$ cat src/rtl/data_pipe_m2s_rr_arbiter_if.sv
// Selection bus between the round-robin arbiter (master) and the data-pipe interconnect (slave).
// Handshake: sw is qualified by vld_sw. The interconnect raises ready on path sw only while
// vld_sw=1. It reports each accepted transfer (valid&ready) as one beat, and marks the final
// beat of a packet with last.
interface data_pipe_m2s_rr_arbiter_if #(
  parameter int NUM   = 8,
  parameter int NSIZE = (NUM <= 2) ? 1 : (NUM <= 4) ? 2 : (NUM <= 8) ? 3 : (NUM <= 16) ? 4 : 5
);
  logic [NUM-1:0]   req;
  logic             beat;
  logic             last;
  logic [NSIZE-1:0] curr_path;
  logic             down_idle;
  logic [NSIZE-1:0] sw;
  logic             vld_sw;
  logic [NUM-1:0]   prio;

  modport master (
    input  req, beat, last, curr_path, down_idle,
    output sw, vld_sw, prio
  );

  modport slave (
    output req, beat, last, curr_path, down_idle,
    input  sw, vld_sw, prio
  );
endinterface

$ cat src/rtl/data_pipe_m2s_rr_arbiter.sv
// Round-robin arbiter granting one of NUM slave paths to the data pipe, per packet, with a
// beat limit and an abandon timeout. state_dbg and rr_ptr_dbg expose internal state.
module data_pipe_m2s_rr_arbiter #(
  parameter int NUM       = 8,
  parameter int NSIZE     = (NUM <= 2) ? 1 : (NUM <= 4) ? 2 : (NUM <= 8) ? 3 : (NUM <= 16) ? 4 : 5,
  parameter int MAX_BEATS = 256
) (
  input  logic                      clock,
  input  logic                      rst_n,
  input  logic                      clk_en,
  data_pipe_m2s_rr_arbiter_if.master bus,
  output logic                      busy,
  output logic [15:0]               beat_cnt,
  output logic [1:0]                state_dbg,
  output logic [NSIZE-1:0]          rr_ptr_dbg
);

  typedef enum logic [1:0] {
    IDLE   = 2'd0,
    SWITCH = 2'd1,
    GRANT  = 2'd2,
    DRAIN  = 2'd3
  } state_t;

  state_t           state_q, state_d;
  logic [NSIZE-1:0] sw_q, sw_d;
  logic [NSIZE-1:0] rr_ptr_q, rr_ptr_d;
  logic [NSIZE-1:0] winner;
  logic [NSIZE-1:0] next_ptr;
  logic             win_found;
  logic [15:0]      beat_cnt_q, beat_cnt_d;
  logic [3:0]       tmo_q, tmo_d;
  logic             vld_q;
  logic [NUM-1:0]   prio_q, prio_d;
  logic             limit_hit;
  logic             req_sw;
  int               idx;

  // Scan upward from rr_ptr with wrap; the first requester found wins.
  always_comb begin
    winner    = '0;
    win_found = 1'b0;
    idx       = 0;
    for (int i = 0; i < NUM; i++) begin
      idx = int'(rr_ptr_q) + i;
      if (idx >= NUM) idx = idx - NUM;
      if (!win_found && bus.req[NSIZE'(idx)]) begin
        win_found = 1'b1;
        winner    = NSIZE'(idx);
      end
    end
  end

  assign limit_hit = (MAX_BEATS != 0) && (({1'b0, beat_cnt_q} + 17'd1) == 17'(MAX_BEATS));
  assign req_sw    = bus.req[sw_q];
  assign next_ptr  = (sw_q == NSIZE'(NUM - 1)) ? '0 : sw_q + 1'b1;

  always_comb begin
    state_d    = state_q;
    sw_d       = sw_q;
    rr_ptr_d   = rr_ptr_q;
    beat_cnt_d = beat_cnt_q;
    tmo_d      = tmo_q;
    if (clk_en) begin
      case (state_q)
        IDLE: begin
          if (win_found) begin
            state_d    = SWITCH;
            sw_d       = winner;
            beat_cnt_d = '0;
          end
        end
        SWITCH: begin
          if (bus.curr_path == sw_q) begin
            state_d = GRANT;
            tmo_d   = '0;
          end
        end
        GRANT: begin
          if (bus.beat) begin
            tmo_d = '0;
            if (beat_cnt_q != 16'hFFFF) beat_cnt_d = beat_cnt_q + 16'd1;
            if (bus.last || limit_hit) state_d = DRAIN;
          end else if (!req_sw) begin
            // Sixteenth consecutive idle cycle with the request gone abandons the grant.
            if (tmo_q == 4'd15) state_d = DRAIN;
            else                tmo_d   = tmo_q + 4'd1;
          end else begin
            tmo_d = '0;
          end
          if (state_d == DRAIN) rr_ptr_d = next_ptr;
        end
        DRAIN: begin
          if (bus.down_idle) state_d = IDLE;
        end
        default: state_d = IDLE;
      endcase
    end
  end

  always_comb begin
    prio_d = '0;
    if (state_d == GRANT) prio_d[sw_d] = 1'b1;
  end

  always_ff @(posedge clock or negedge rst_n) begin
    if (!rst_n) begin
      state_q    <= IDLE;
      sw_q       <= '0;
      rr_ptr_q   <= '0;
      beat_cnt_q <= '0;
      tmo_q      <= '0;
      vld_q      <= 1'b0;
      prio_q     <= '0;
    end else begin
      state_q    <= state_d;
      sw_q       <= sw_d;
      rr_ptr_q   <= rr_ptr_d;
      beat_cnt_q <= beat_cnt_d;
      tmo_q      <= tmo_d;
      vld_q      <= (state_d == GRANT);
      prio_q     <= prio_d;
    end
  end

  assign bus.sw     = sw_q;
  assign bus.vld_sw = vld_q;
  assign bus.prio   = prio_q;
  assign busy       = (state_q != IDLE);
  assign beat_cnt   = beat_cnt_q;
  assign state_dbg  = state_q;
  assign rr_ptr_dbg = rr_ptr_q;

endmodule
$ cat src/flat_wrapper.sv
// flat-port wrapper written by rule: the top's interface ports become plain ports
module data_pipe_m2s_rr_arbiter_flat 
#(
  parameter int NUM       = 8,
  parameter int NSIZE     = (NUM <= 2) ? 1 : (NUM <= 4) ? 2 : (NUM <= 8) ? 3 : (NUM <= 16) ? 4 : 5,
  parameter int MAX_BEATS = 256
)
  (clock, rst_n, clk_en, busy, beat_cnt, state_dbg, rr_ptr_dbg, bus_req, bus_beat, bus_last, bus_curr_path, bus_down_idle, bus_sw, bus_vld_sw, bus_prio);
  data_pipe_m2s_rr_arbiter_if #(.NUM(NUM), .NSIZE(NSIZE)) bus_i ();
  input  logic clock;
  input  logic rst_n;
  input  logic clk_en;
  output logic busy;
  output logic [15:0] beat_cnt;
  output logic [1:0] state_dbg;
  output logic [NSIZE-1:0] rr_ptr_dbg;
  input wire logic [$bits(bus_i.req)-1:0] bus_req;
  input wire logic [$bits(bus_i.beat)-1:0] bus_beat;
  input wire logic [$bits(bus_i.last)-1:0] bus_last;
  input wire logic [$bits(bus_i.curr_path)-1:0] bus_curr_path;
  input wire logic [$bits(bus_i.down_idle)-1:0] bus_down_idle;
  output wire logic [$bits(bus_i.sw)-1:0] bus_sw;
  output wire logic [$bits(bus_i.vld_sw)-1:0] bus_vld_sw;
  output wire logic [$bits(bus_i.prio)-1:0] bus_prio;
  assign bus_i.req = bus_req;
  assign bus_i.beat = bus_beat;
  assign bus_i.last = bus_last;
  assign bus_i.curr_path = bus_curr_path;
  assign bus_i.down_idle = bus_down_idle;
  assign bus_sw = bus_i.sw;
  assign bus_vld_sw = bus_i.vld_sw;
  assign bus_prio = bus_i.prio;
  data_pipe_m2s_rr_arbiter #(.NUM(NUM), .NSIZE(NSIZE), .MAX_BEATS(MAX_BEATS)) u_core (.clock(clock), .rst_n(rst_n), .clk_en(clk_en), .bus(bus_i), .busy(busy), .beat_cnt(beat_cnt), .state_dbg(state_dbg), .rr_ptr_dbg(rr_ptr_dbg));
endmodule
$ cat config.mk
export PLATFORM = ihp-sg13g2
export DESIGN_NAME = data_pipe_m2s_rr_arbiter_flat
export DESIGN_NICKNAME = d
export VERILOG_FILES = /design/src/rtl/data_pipe_m2s_rr_arbiter_if.sv /design/src/rtl/data_pipe_m2s_rr_arbiter.sv /design/src/flat_wrapper.sv
export SDC_FILE = /design/constraint.sdc
export NUM_CORES = 1
export LEC_CHECK = 0
export BUFFER_PORTS_ARGS = -buffer_cell sg13g2_buf_2
export CELL_PAD_IN_SITES_DETAIL_PLACEMENT = 2
export CELL_PAD_IN_SITES_GLOBAL_PLACEMENT = 2
export CORE_ASPECT_RATIO = 0.9
export CORE_MARGIN = 24
export CORE_UTILIZATION = 25
export CTS_BUF_LIST = sg13g2_buf_16
export DETAILED_ROUTE_END_ITERATION = 10
export PLACE_DENSITY_LB_ADDON = 0.2
export SLEW_MARGIN = 20
export SYNTH_ARGS = -nofsm -noshare
export SYNTH_HDL_FRONTEND = slang
export SYNTH_SLANG_ARGS = --single-unit
$ cat constraint.sdc
create_clock -name clock -period 2.4 [get_ports clock]
set_clock_uncertainty 0.15 [all_clocks]
set_input_delay 0.24 -clock clock [delete_from_list [all_inputs] [get_ports clock]]
set_output_delay 0.24 -clock clock [all_outputs]
set_load 0.01 [all_outputs]
==> results_dict.tcl, run 1 <==
set metrics [dict create \
    wl_metal3_mm 7.28 \
    maxCapViolCount 0 \
    routedWlPerCell_um 33.1 \
    clock-sinks 37 \
    cpMaxStageDelayCell "dfrbpq_2" \
    cts_setup_buffers 0 \
    h-tree-depth 3 \
    critPathRequiredTime_ns 2.26 \
    crit_path_start_kind "flop" \
    vias 2907 \
    first_global_vias 3351 \
    yosysMostFrequentCell "nor2_1" \
    finalCriticalPeriod_ns 2.10 \
    finalWirelength_mm 14.9 \
    worstReg2RegEnd "u_core.bus.prio[1]" \
    grtUsageTotal_pct 5.22 \
    ys_ff_latch 37 \
    power.static_leakage_uw 0.955 \
    critPathTopFamily "simple AND/OR/NAND/NOR gates" \
    yosys_warnings 1 \
    slew_headroom_pct 83.1 \
    stdcell_area_mm2 0.00630 \
    place.gp.congestion 0.507 \
    die_y_um 189 \
    final.fill_count 1548 \
    ys_top_cells_by_area "dfrbpq_1 (33%), mux4_1 (8.2%), o21ai_1 (7.0%), nor2_1 (6.0%), a21oi_1 (4.6%)" \
    vdd.ir_drop.worst_v 0.00921 \
    max_freq_mhz 477 \
    synth_commonest_cells "nor2_1 (46), o21ai_1 (43), dfrbpq_1 (37)" \
    area_growth_pct 13.3 \
    reg2reg_from "u_core.rr_ptr_dbg[1]" \
    syn-cell-area_mm2 0.00556 \
    ant_nets 0 \
    wl_metal4_um 64 \
    coreArea_mm2 0.0214 \
    die_area_mm2 0.0389 \
    setup-tns-final_ns 0 \
    min_from "bus_beat" \
    powerDensity_mw_per_mm2 514 \
    cpPeakStageDelay_ns 0.27 \
    worstMarginPinSlew_ns 0.423 \
    cts_tree "done" \
    min_path_cells 3 \
    num_antenna_cells 0 \
    cp_common_cell "nand2b_2" \
    synthSimpleGateAreaFrac_pct 27.3 \
    synth_top_cell_by_area "dfrbpq_1" \
    grt_max_degree 9 \
    grt_overflow_total 0 \
    path_cells "buf_4 -> mux4_1 -> inv_1 -> nand3_1 -> nor4_2 -> nand2b_2 -> and4_2 -> nand2b_2 -> nor4_1" \
    drc_errors 0 \
    netlist-cell-type-count 39 \
    drv_fanout 0 \
    rsz0062_at_grt "false" \
    metal2_length_mm 7.54 \
    clk_pin_slew_ns 0.02 \
    rows 36 \
    n_tap_cell 0 \
    r2r_cells 9 \
    cp_max_fo 8 \
    synth_compound_area_share_pct 17.7 \
    clockBufferDepth 2 \
    status "complete, no violations" \
    synth_fp_nets 401 \
    end_kind "flop" \
    die_w_um 205 \
    clock-root-buffer "buf_16" \
    nNetsFinal 466 \
    drt_pass1_iterations 4 \
    synth_comb_area_leader "simple AND/OR/NAND/NOR gates" \
    fin_crit_sh_pct 87.3 \
    dpl-instance-area_mm2 0.00587 \
    cts_inserted_buffers 9 \
    syn_area_per_cell_um2 14.5 \
    setup_viol 0 \
    crit_type "flop to flop" \
    drive_gt1_share_pct 18.0 \
    holdWs_ns 0.146 \
    cp.arrival_ns 1.96 \
    start_util_pct 26.0 \
    area.sequential_mm2 0.00181 \
    yosysTopAreaCellShare_pct 32.6 \
    multi_input_area_mm2 0.00321 \
    vias_per_cell 6.46 \
    muxShareOfSynthArea_pct 10.9 \
    synthXorXnorAreaFrac_pct 1.83 \
    fin_util_pct 29.5 \
    hold_class "input pin to flop" \
    clock_latency_ns 0.16 \
    io_pins 51 \
    dp_hpwl_mm 12.0 \
    path_buf_inv 2 \
    drt-initial-drc-count 157 \
    r2r_slack_ns 0.30 \
    slew_viol_final 0 \
    synth_flop_cell "dfrbpq_1" \
    synthCells 384 \
    hold_viol_final 0 \
    min_to "u_core.beat_cnt[15]" \
    grt_pass1_wl_mm 23.5 \
    ys_seq_area_share_pct 32.6 \
    antenna_found_initial 0 \
    io_buffers 50 \
]
==> how the worst max path moves through the flow <==
stage	startpoint	to	slack, ns	cells after the start
3_3_place_gp	u_core.rr_ptr_dbg[1]	u_core.bus.prio[5]	0.25	9
3_5_place_dp	u_core.rr_ptr_dbg[1]	u_core.bus.prio[5]	0.17	9
2_1_floorplan	u_core.rr_ptr_dbg[1]	u_core.bus.prio[5]	0.62	10
6_report	u_core.rr_ptr_dbg[1]	u_core.bus.prio[1]	0.30	9
5_1_grt	u_core.rr_ptr_dbg[1]	u_core.bus.prio[5]	0.11	9
4_1_cts	u_core.rr_ptr_dbg[1]	u_core.bus.prio[5]	0.17	9
==> placed cells by master, fill, tap and decap left out, types with 17 or more instances in the layout <==
cell	n
and2_1	17
buf_1	32
dfrbpq_1	36
nor2_1	46
a21oi_1	28
buf_2	54
nand2_1	31
o21ai_1	43
inv_1	17
==> worst reg2reg max path: stages (launching register included) <==
cell and delay [ns]:
dfrbpq_2 0.27, buf_4 0.16, mux4_1 0.25, inv_1 0.08
nand3_1 0.20, nor4_2 0.27, nand2b_2 0.18, and4_2 0.19
nand2b_2 0.09, nor4_1 0.11
==> power by group <==
group	total, uW	internal (uW)	switching, uW
combinational	1380	627	751
clock	771	548	223
sequential	1090	970	117
==> flip-flops by register name, summed over array words and instances (netlist names) <==
name               cells
u_core.bus.sw          3
u_core.tmo_q           4
u_core.beat_cnt       16
u_core.state_dbg       2
u_core.bus.prio        8
u_core.bus.vld_sw      1
u_core.rr_ptr_dbg      3
==> per-layer routing <==
metal	global-route usage (%)	part of all wire (%)
Metal2	12.0	51
Metal3	9.15	49
Metal4	0	0.43
Metal5	0	0
==> cells by family after synthesis <==
kind of cell | after synthesis
compound gates | 98
mux | 20
xor+xnor | 7
flops | 37
simple gates | 171
buf+inv | 51
==> repair_timing <==
| item | 4_1_cts | 5_1_grt |
|---|---|---|
| setup endpoints to repair | 0 | 1 |
| gates resized for setup | 0 | 1 |
| hold buffers | 0 | 0 |
==> stage by stage <==
stage               cells  setup WS, ns  power (uW)
floorplan             384         0.624        2180
global placement      438         0.253        2470
detailed placement    438         0.174        2490
CTS                   450         0.174        3280
global route          450         0.108        3450
finish                450         0.305        3240
==> area by class of cell <==
type                       count  share of cell area (%)
sequential                    37                    28.8
clock inverter                 3                   0.259
clock buffer                   9                    6.48
multi-input combinational    296                    51.0
timing repair buffer          88                    11.9
inverter                      17                    1.56
No activity file was read; power rests on OpenSTA's default activity.
==> run 2, diff against run 1 <==
--- a/config.mk
+++ b/config.mk
@@ -10,10 +10,10 @@
 export CELL_PAD_IN_SITES_GLOBAL_PLACEMENT = 2
 export CORE_ASPECT_RATIO = 0.9
 export CORE_MARGIN = 24
-export CORE_UTILIZATION = 25
+export CORE_UTILIZATION = 37
 export CTS_BUF_LIST = sg13g2_buf_16
 export DETAILED_ROUTE_END_ITERATION = 10
-export PLACE_DENSITY_LB_ADDON = 0.2
+export PLACE_DENSITY = 0.81
 export SLEW_MARGIN = 20
 export SYNTH_ARGS = -nofsm -noshare
 export SYNTH_HDL_FRONTEND = slang
==> run 2 against run 1 <==
  * Core utilization grew 13 points
  * Clock power about the same
  * Largest cell class unchanged
  * Worst setup slack worse by 0.093 ns
  * Count of clock-buffer cells in the layout did not move
  * First-iteration DRC count grew 6.4%
  * Cell area decreased by 0.69%
  * Critical path depth up 1
  * Via count rose by 3.0%
  * Wire length is 3.9% lower
  * Worst hold slack got worse by 0.031 ns
  * Sequential share of layout area grew 0.17 points
==> results_dict.tcl, run 2 (synthesis results as in run 1) <==
set metrics [dict create \
    status "complete, no violations" \
    powerDensity_mw_per_mm2 516 \
    first_global_vias 3212 \
    clock-root-buffer "buf_16" \
    path_buf_inv 2 \
    slew_viol_final 0 \
    end_kind "flop" \
    coreArea_mm2 0.0146 \
    setup_slack_ns 0.212 \
    cp.arrival_ns 2.05 \
    drv_fanout 0 \
    setup-tns-final_ns 0 \
    io_buffers 50 \
    n_tap_cell 0 \
    num_antenna_cells 0 \
    dp_hpwl_mm 11.2 \
    critPathRequiredTime_ns 2.26 \
    multi_input_area_mm2 0.00321 \
    clk_pin_slew_ns 0.02 \
    p_seq_share_pct 33.6 \
    routedWlPerCell_um 32.1 \
    io_pins 51 \
    largest_reg_flops 16 \
    clockBufferDepth 2 \
    ant_nets 0 \
    slew_headroom_pct 88.4 \
    crit_path_start_kind "flop" \
    holdWs_ns 0.116 \
    hold_class "input pin to asynchronous set/reset pin" \
    drc_errors 0 \
    die_w_um 177 \
    final_cell_mix "buf_2 (55), nor2_1 (46), o21ai_1 (43)" \
    rsz0062_at_grt "false" \
    cpPeakStageDelay_ns 0.34 \
    fin_crit_sh_pct 91.2 \
    die_area_mm2 0.0291 \
    path_cells "buf_2 -> buf_1 -> mux2_1 -> a221oi_1 -> nand4_1 -> a22oi_1 -> nand2b_1 -> o21ai_1 -> nand2b_2 -> nor4_1" \
    antenna_found_initial 0 \
    grt_pass1_wl_mm 22.8 \
    worstMarginPinSlew_ns 0.291 \
    critPathTopFamily "simple AND/OR/NAND/NOR gates" \
    cts_inserted_buffers 9 \
    drive_gt1_share_pct 17.7 \
    maxCapViolCount 0 \
    finalCriticalPeriod_ns 2.19 \
    vdd.ir_drop.worst_v 0.00681 \
    max_freq_mhz 457 \
    layout_commonest_cell "buf_2" \
    grt_max_degree 9 \
    fin_util_pct 42.7 \
    place_ws_ns 0.246 \
    clock-sinks 37 \
    start_util_pct 37.9 \
    cpMaxStageDelayCell "dfrbpq_1" \
    grt_overflow_total 0 \
    finalWirelength_mm 14.3 \
    final.fill_count 998 \
    cp_max_fo 8 \
    cts_setup_buffers 0 \
    holdBufCountCts 0 \
    clkPwrFrac_pct 24.0 \
    vias_per_cell 6.71 \
    rows 30 \
    swShare_pct 33.9 \
    nNetsFinal 462 \
    hold_viol_final 0 \
    cts_tree "done" \
    p_int_uw 2130 \
    setup_viol 0 \
    area_growth_pct 12.5 \
    place.gp.congestion 0.487 \
    power.switching_uw 1100 \
    drt_pass1_iterations 4 \
    p_total_uw 3230 \
    area.sequential_mm2 0.00181 \
    reg2reg_from "u_core.rr_ptr_dbg[1]" \
    die_y_um 164 \
    h-tree-depth 3 \
    clock_latency_ns 0.16 \
    cp-startpoint "u_core.rr_ptr_dbg[1]" \
    vias 2994 \
    crit_type "flop to flop" \
    pwr-share-comb_pct 42.4 \
    ctsResizeCount 0 \
    drt-initial-drc-count 167 \
    power.static_leakage_uw 0.546 \
    grtUsageTotal_pct 6.85 \
]
==> run 2: metal layers <==
layer / up-vias / wire length, um / GRT usage (%)
Metal4: 0 / 211 / 0.0475
Metal1: 1524 / - / -
Metal5: - / 0 / 0
Metal2: 1429 / 8450 / 19.0
Metal3: 41 / 5650 / 9.53
==> run 2: area by class of cell <==
type / instances / share of cell area (%)
timing repair buffer: 84 / 11.3
clock inverter: 3 / 0.261
multi-input combinational: 296 / 51.3
inverter: 17 / 1.57
sequential: 37 / 29.0
clock buffer: 9 / 6.53
==> run 2: worst paths after layout <==
kind                                        end  slack, ns  depth (start not counted)
max in group asynchronous  u_core.rr_ptr_dbg[0]       1.36                          3
hold reg to reg                 u_core.tmo_q[1]       0.18                          2
setup / recovery             u_core.bus.prio[1]       0.21                         10
hold / removal               u_core.beat_cnt[9]       0.12                          1
min in group clock          u_core.beat_cnt[15]       0.15                          3
setup reg to reg             u_core.bus.prio[1]       0.21                         10
==> run 2: power by group through the flow <==
| stage | sequential (uW) | combinational (uW) | clock [uW] |
|---|---|---|---|
| floorplan | 1030 | 1160 | 0 |
| global placement | 1080 | 1320 | 0 |
| detailed placement | 1090 | 1360 | 0 |
| CTS | 1080 | 1370 | 784 |
| global route | 1100 | 1510 | 811 |
| finish | 1090 | 1370 | 774 |
==> run 2: stage by stage <==
step / cells / area, um^2
after CTS: 446 / 6250
final: 446 / 6250
after detailed placement: 434 / 5830
after global routing: 446 / 6250
after floorplan: 384 / 5560
after global placement: 434 / 5830
==> run 3, diff against run 2 <==
--- a/config.mk
+++ b/config.mk
@@ -5,13 +5,13 @@
 export SDC_FILE = /design/constraint.sdc
 export NUM_CORES = 1
 export LEC_CHECK = 0
+export ABC_CLOCK_PERIOD_IN_PS = 2400
 export BUFFER_PORTS_ARGS = -buffer_cell sg13g2_buf_2
 export CELL_PAD_IN_SITES_DETAIL_PLACEMENT = 2
 export CELL_PAD_IN_SITES_GLOBAL_PLACEMENT = 2
 export CORE_ASPECT_RATIO = 0.9
 export CORE_MARGIN = 24
 export CORE_UTILIZATION = 37
-export CTS_BUF_LIST = sg13g2_buf_16
 export DETAILED_ROUTE_END_ITERATION = 10
 export PLACE_DENSITY = 0.81
 export SLEW_MARGIN = 20
==> run 3 against run 2 <==
  * Power is 15% lower
  * First-iteration DRC count is 11% lower
  * Count of clock-buffer cells in the layout stayed put
  * Worst setup slack better by 0.047 ns
  * Largest power group unchanged
  * Highest routed layer unchanged
==> results_dict.tcl, run 3 (synthesis results as in run 1) <==
set metrics [dict create \
    status "complete, no violations" \
    grt_pass1_wl_mm 22.5 \
    num_antenna_cells 0 \
    cp-startpoint "u_core.rr_ptr_dbg[2]" \
    hold_viol_final 0 \
    n_tap_cell 0 \
    fin_crit_sh_pct 89.2 \
    powerDensity_mw_per_mm2 461 \
    stdcell_area_mm2 0.00598 \
    start_util_pct 37.9 \
    first_global_vias 3196 \
    slew_headroom_pct 88.2 \
    layout_commonest_cell "buf_2" \
    use_metal2_pct 18.9 \
    finalCriticalPeriod_ns 2.14 \
    end_kind "flop" \
    nNetsFinal 462 \
    cts_tree "done" \
    io_pins 51 \
    dpl-instance-area_mm2 0.00583 \
    reg2reg_from "u_core.rr_ptr_dbg[2]" \
    critPathRequiredTime_ns 2.33 \
    cp_max_fo 8 \
    coreArea_mm2 0.0146 \
    crit_type "flop to flop" \
    final.fill_count 1030 \
    hold_class "input pin to asynchronous set/reset pin" \
    multi_input_area_mm2 0.00321 \
    area_growth_pct 7.67 \
    drv_fanout 0 \
    r2r_cells 9 \
    die_w_um 177 \
    slew_viol_final 0 \
    h-tree-depth 3 \
    clockBufferDepth 2 \
    clock_latency_ns 0.23 \
    worstReg2RegEnd "u_core.bus.prio[1]" \
    drt_pass1_iterations 4 \
    drt-initial-drc-count 149 \
    r2r_slack_ns 0.26 \
    use_metal3_pct 9.34 \
    vias_per_cell 6.68 \
    use_metal4_pct 0 \
    clock-sinks 37 \
    final_cell_mix "buf_2 (55), nor2_1 (46), o21ai_1 (43)" \
    holdBufCountCts 0 \
    die_area_mm2 0.0291 \
    crit_path_start_kind "flop" \
    finalWirelength_mm 14.3 \
    rsz0062_at_grt "false" \
    vdd.ir_drop.worst_v 0.00719 \
    clk_pin_slew_ns 0.05 \
    grtUsageTotal_pct 6.77 \
    max_freq_mhz 467 \
    cp.arrival_ns 2.07 \
    die_y_um 164 \
    routedWlPerCell_um 32.0 \
    io_buffers 50 \
    ant_nets 0 \
    area.sequential_mm2 0.00181 \
    p_total_uw 2760 \
    grt_overflow_total 0 \
    rows 30 \
    power.static_leakage_uw 0.551 \
    place.gp.congestion 0.487 \
    grt.busiest_layer "Metal2" \
    setup-tns-final_ns 0 \
    setup_viol 0 \
    grt_max_degree 9 \
    vias 2980 \
    largest_reg_flops 16 \
    drive_gt1_share_pct 18.2 \
    cts_inserted_buffers 9 \
    worstMarginPinSlew_ns 0.296 \
    drc_errors 0 \
    clock-root-buffer "buf_4" \
    antenna_found_initial 0 \
    maxCapViolCount 0 \
    dp_hpwl_mm 11.2 \
]
[run 3: changes by cell type in the layout (fill, tap and decap cells not counted)]
cell      change
nand2b_1      -1
dfrbpq_2      +1
buf_16        -9
dfrbpq_1      -1
buf_4         +9
nand2b_2      +1
[run 3: worst max path at each step]
stage / depth (start not counted) / slack [ns] / endpoint
final: 9 / 0.26 / u_core.bus.prio[1]
after global routing: 9 / 0.1 / u_core.bus.prio[5]
after CTS: 10 / 0.20 / u_core.beat_cnt[2]
after detailed placement: 10 / 0.25 / u_core.beat_cnt[6]
after global placement: 11 / 0.27 / u_core.bus.prio[0]
after floorplan: 10 / 0.62 / u_core.bus.prio[5]
[run 3: layer usage]
layer   vias to the layer above  routed length [um]
Metal5                        -                   0
Metal1                     1521                   -
Metal4                        0                 196
Metal3                       39                5620
Metal2                     1420                8430
[run 3: cell type report]
class	count	share of cell area [%]
multi-input cells	296	53.7
flip-flops and latches	37	30.3
repair buffers	84	11.9
clock buffers	9	2.18
inverters	17	1.64
clock inverters	3	0.273
[run 3: critical path: stages, from the launching register on]
cell and delay, ns:
dfrbpq_1 0.25, buf_2 0.19, buf_1 0.13, mux4_1 0.17, nand3_1 0.22, nor4_2 0.27
nand2b_2 0.19, and4_2 0.21, nand2b_2 0.08, nor4_1 0.12
[run 3: repair_timing]
action                     4_1_cts  5_1_grt
setup endpoints to repair        0        2
gates resized for setup          0        2
setup buffers                    0        0
[run 3: through the flow]
stage / setup WS (ns) / utilization [%] / hold slack [ns] / cells
finish: 0.258 / 40.9 / 0.0460 / 446
global route: 0.0957 / 40.9 / 0.0146 / 446
CTS: 0.198 / 40.8 / 0.0343 / 446
detailed placement: 0.246 / 39.8 / 0.144 / 434
global placement: 0.271 / 39.8 / 0.132 / 434
floorplan: 0.624 / - / 0.120 / 384
[run 3: where the power goes]
group	switching [uW]	internal (uW)	total [uW]
Sequential	115	965	1080
Combinational	756	615	1370
Clock	164	142	306
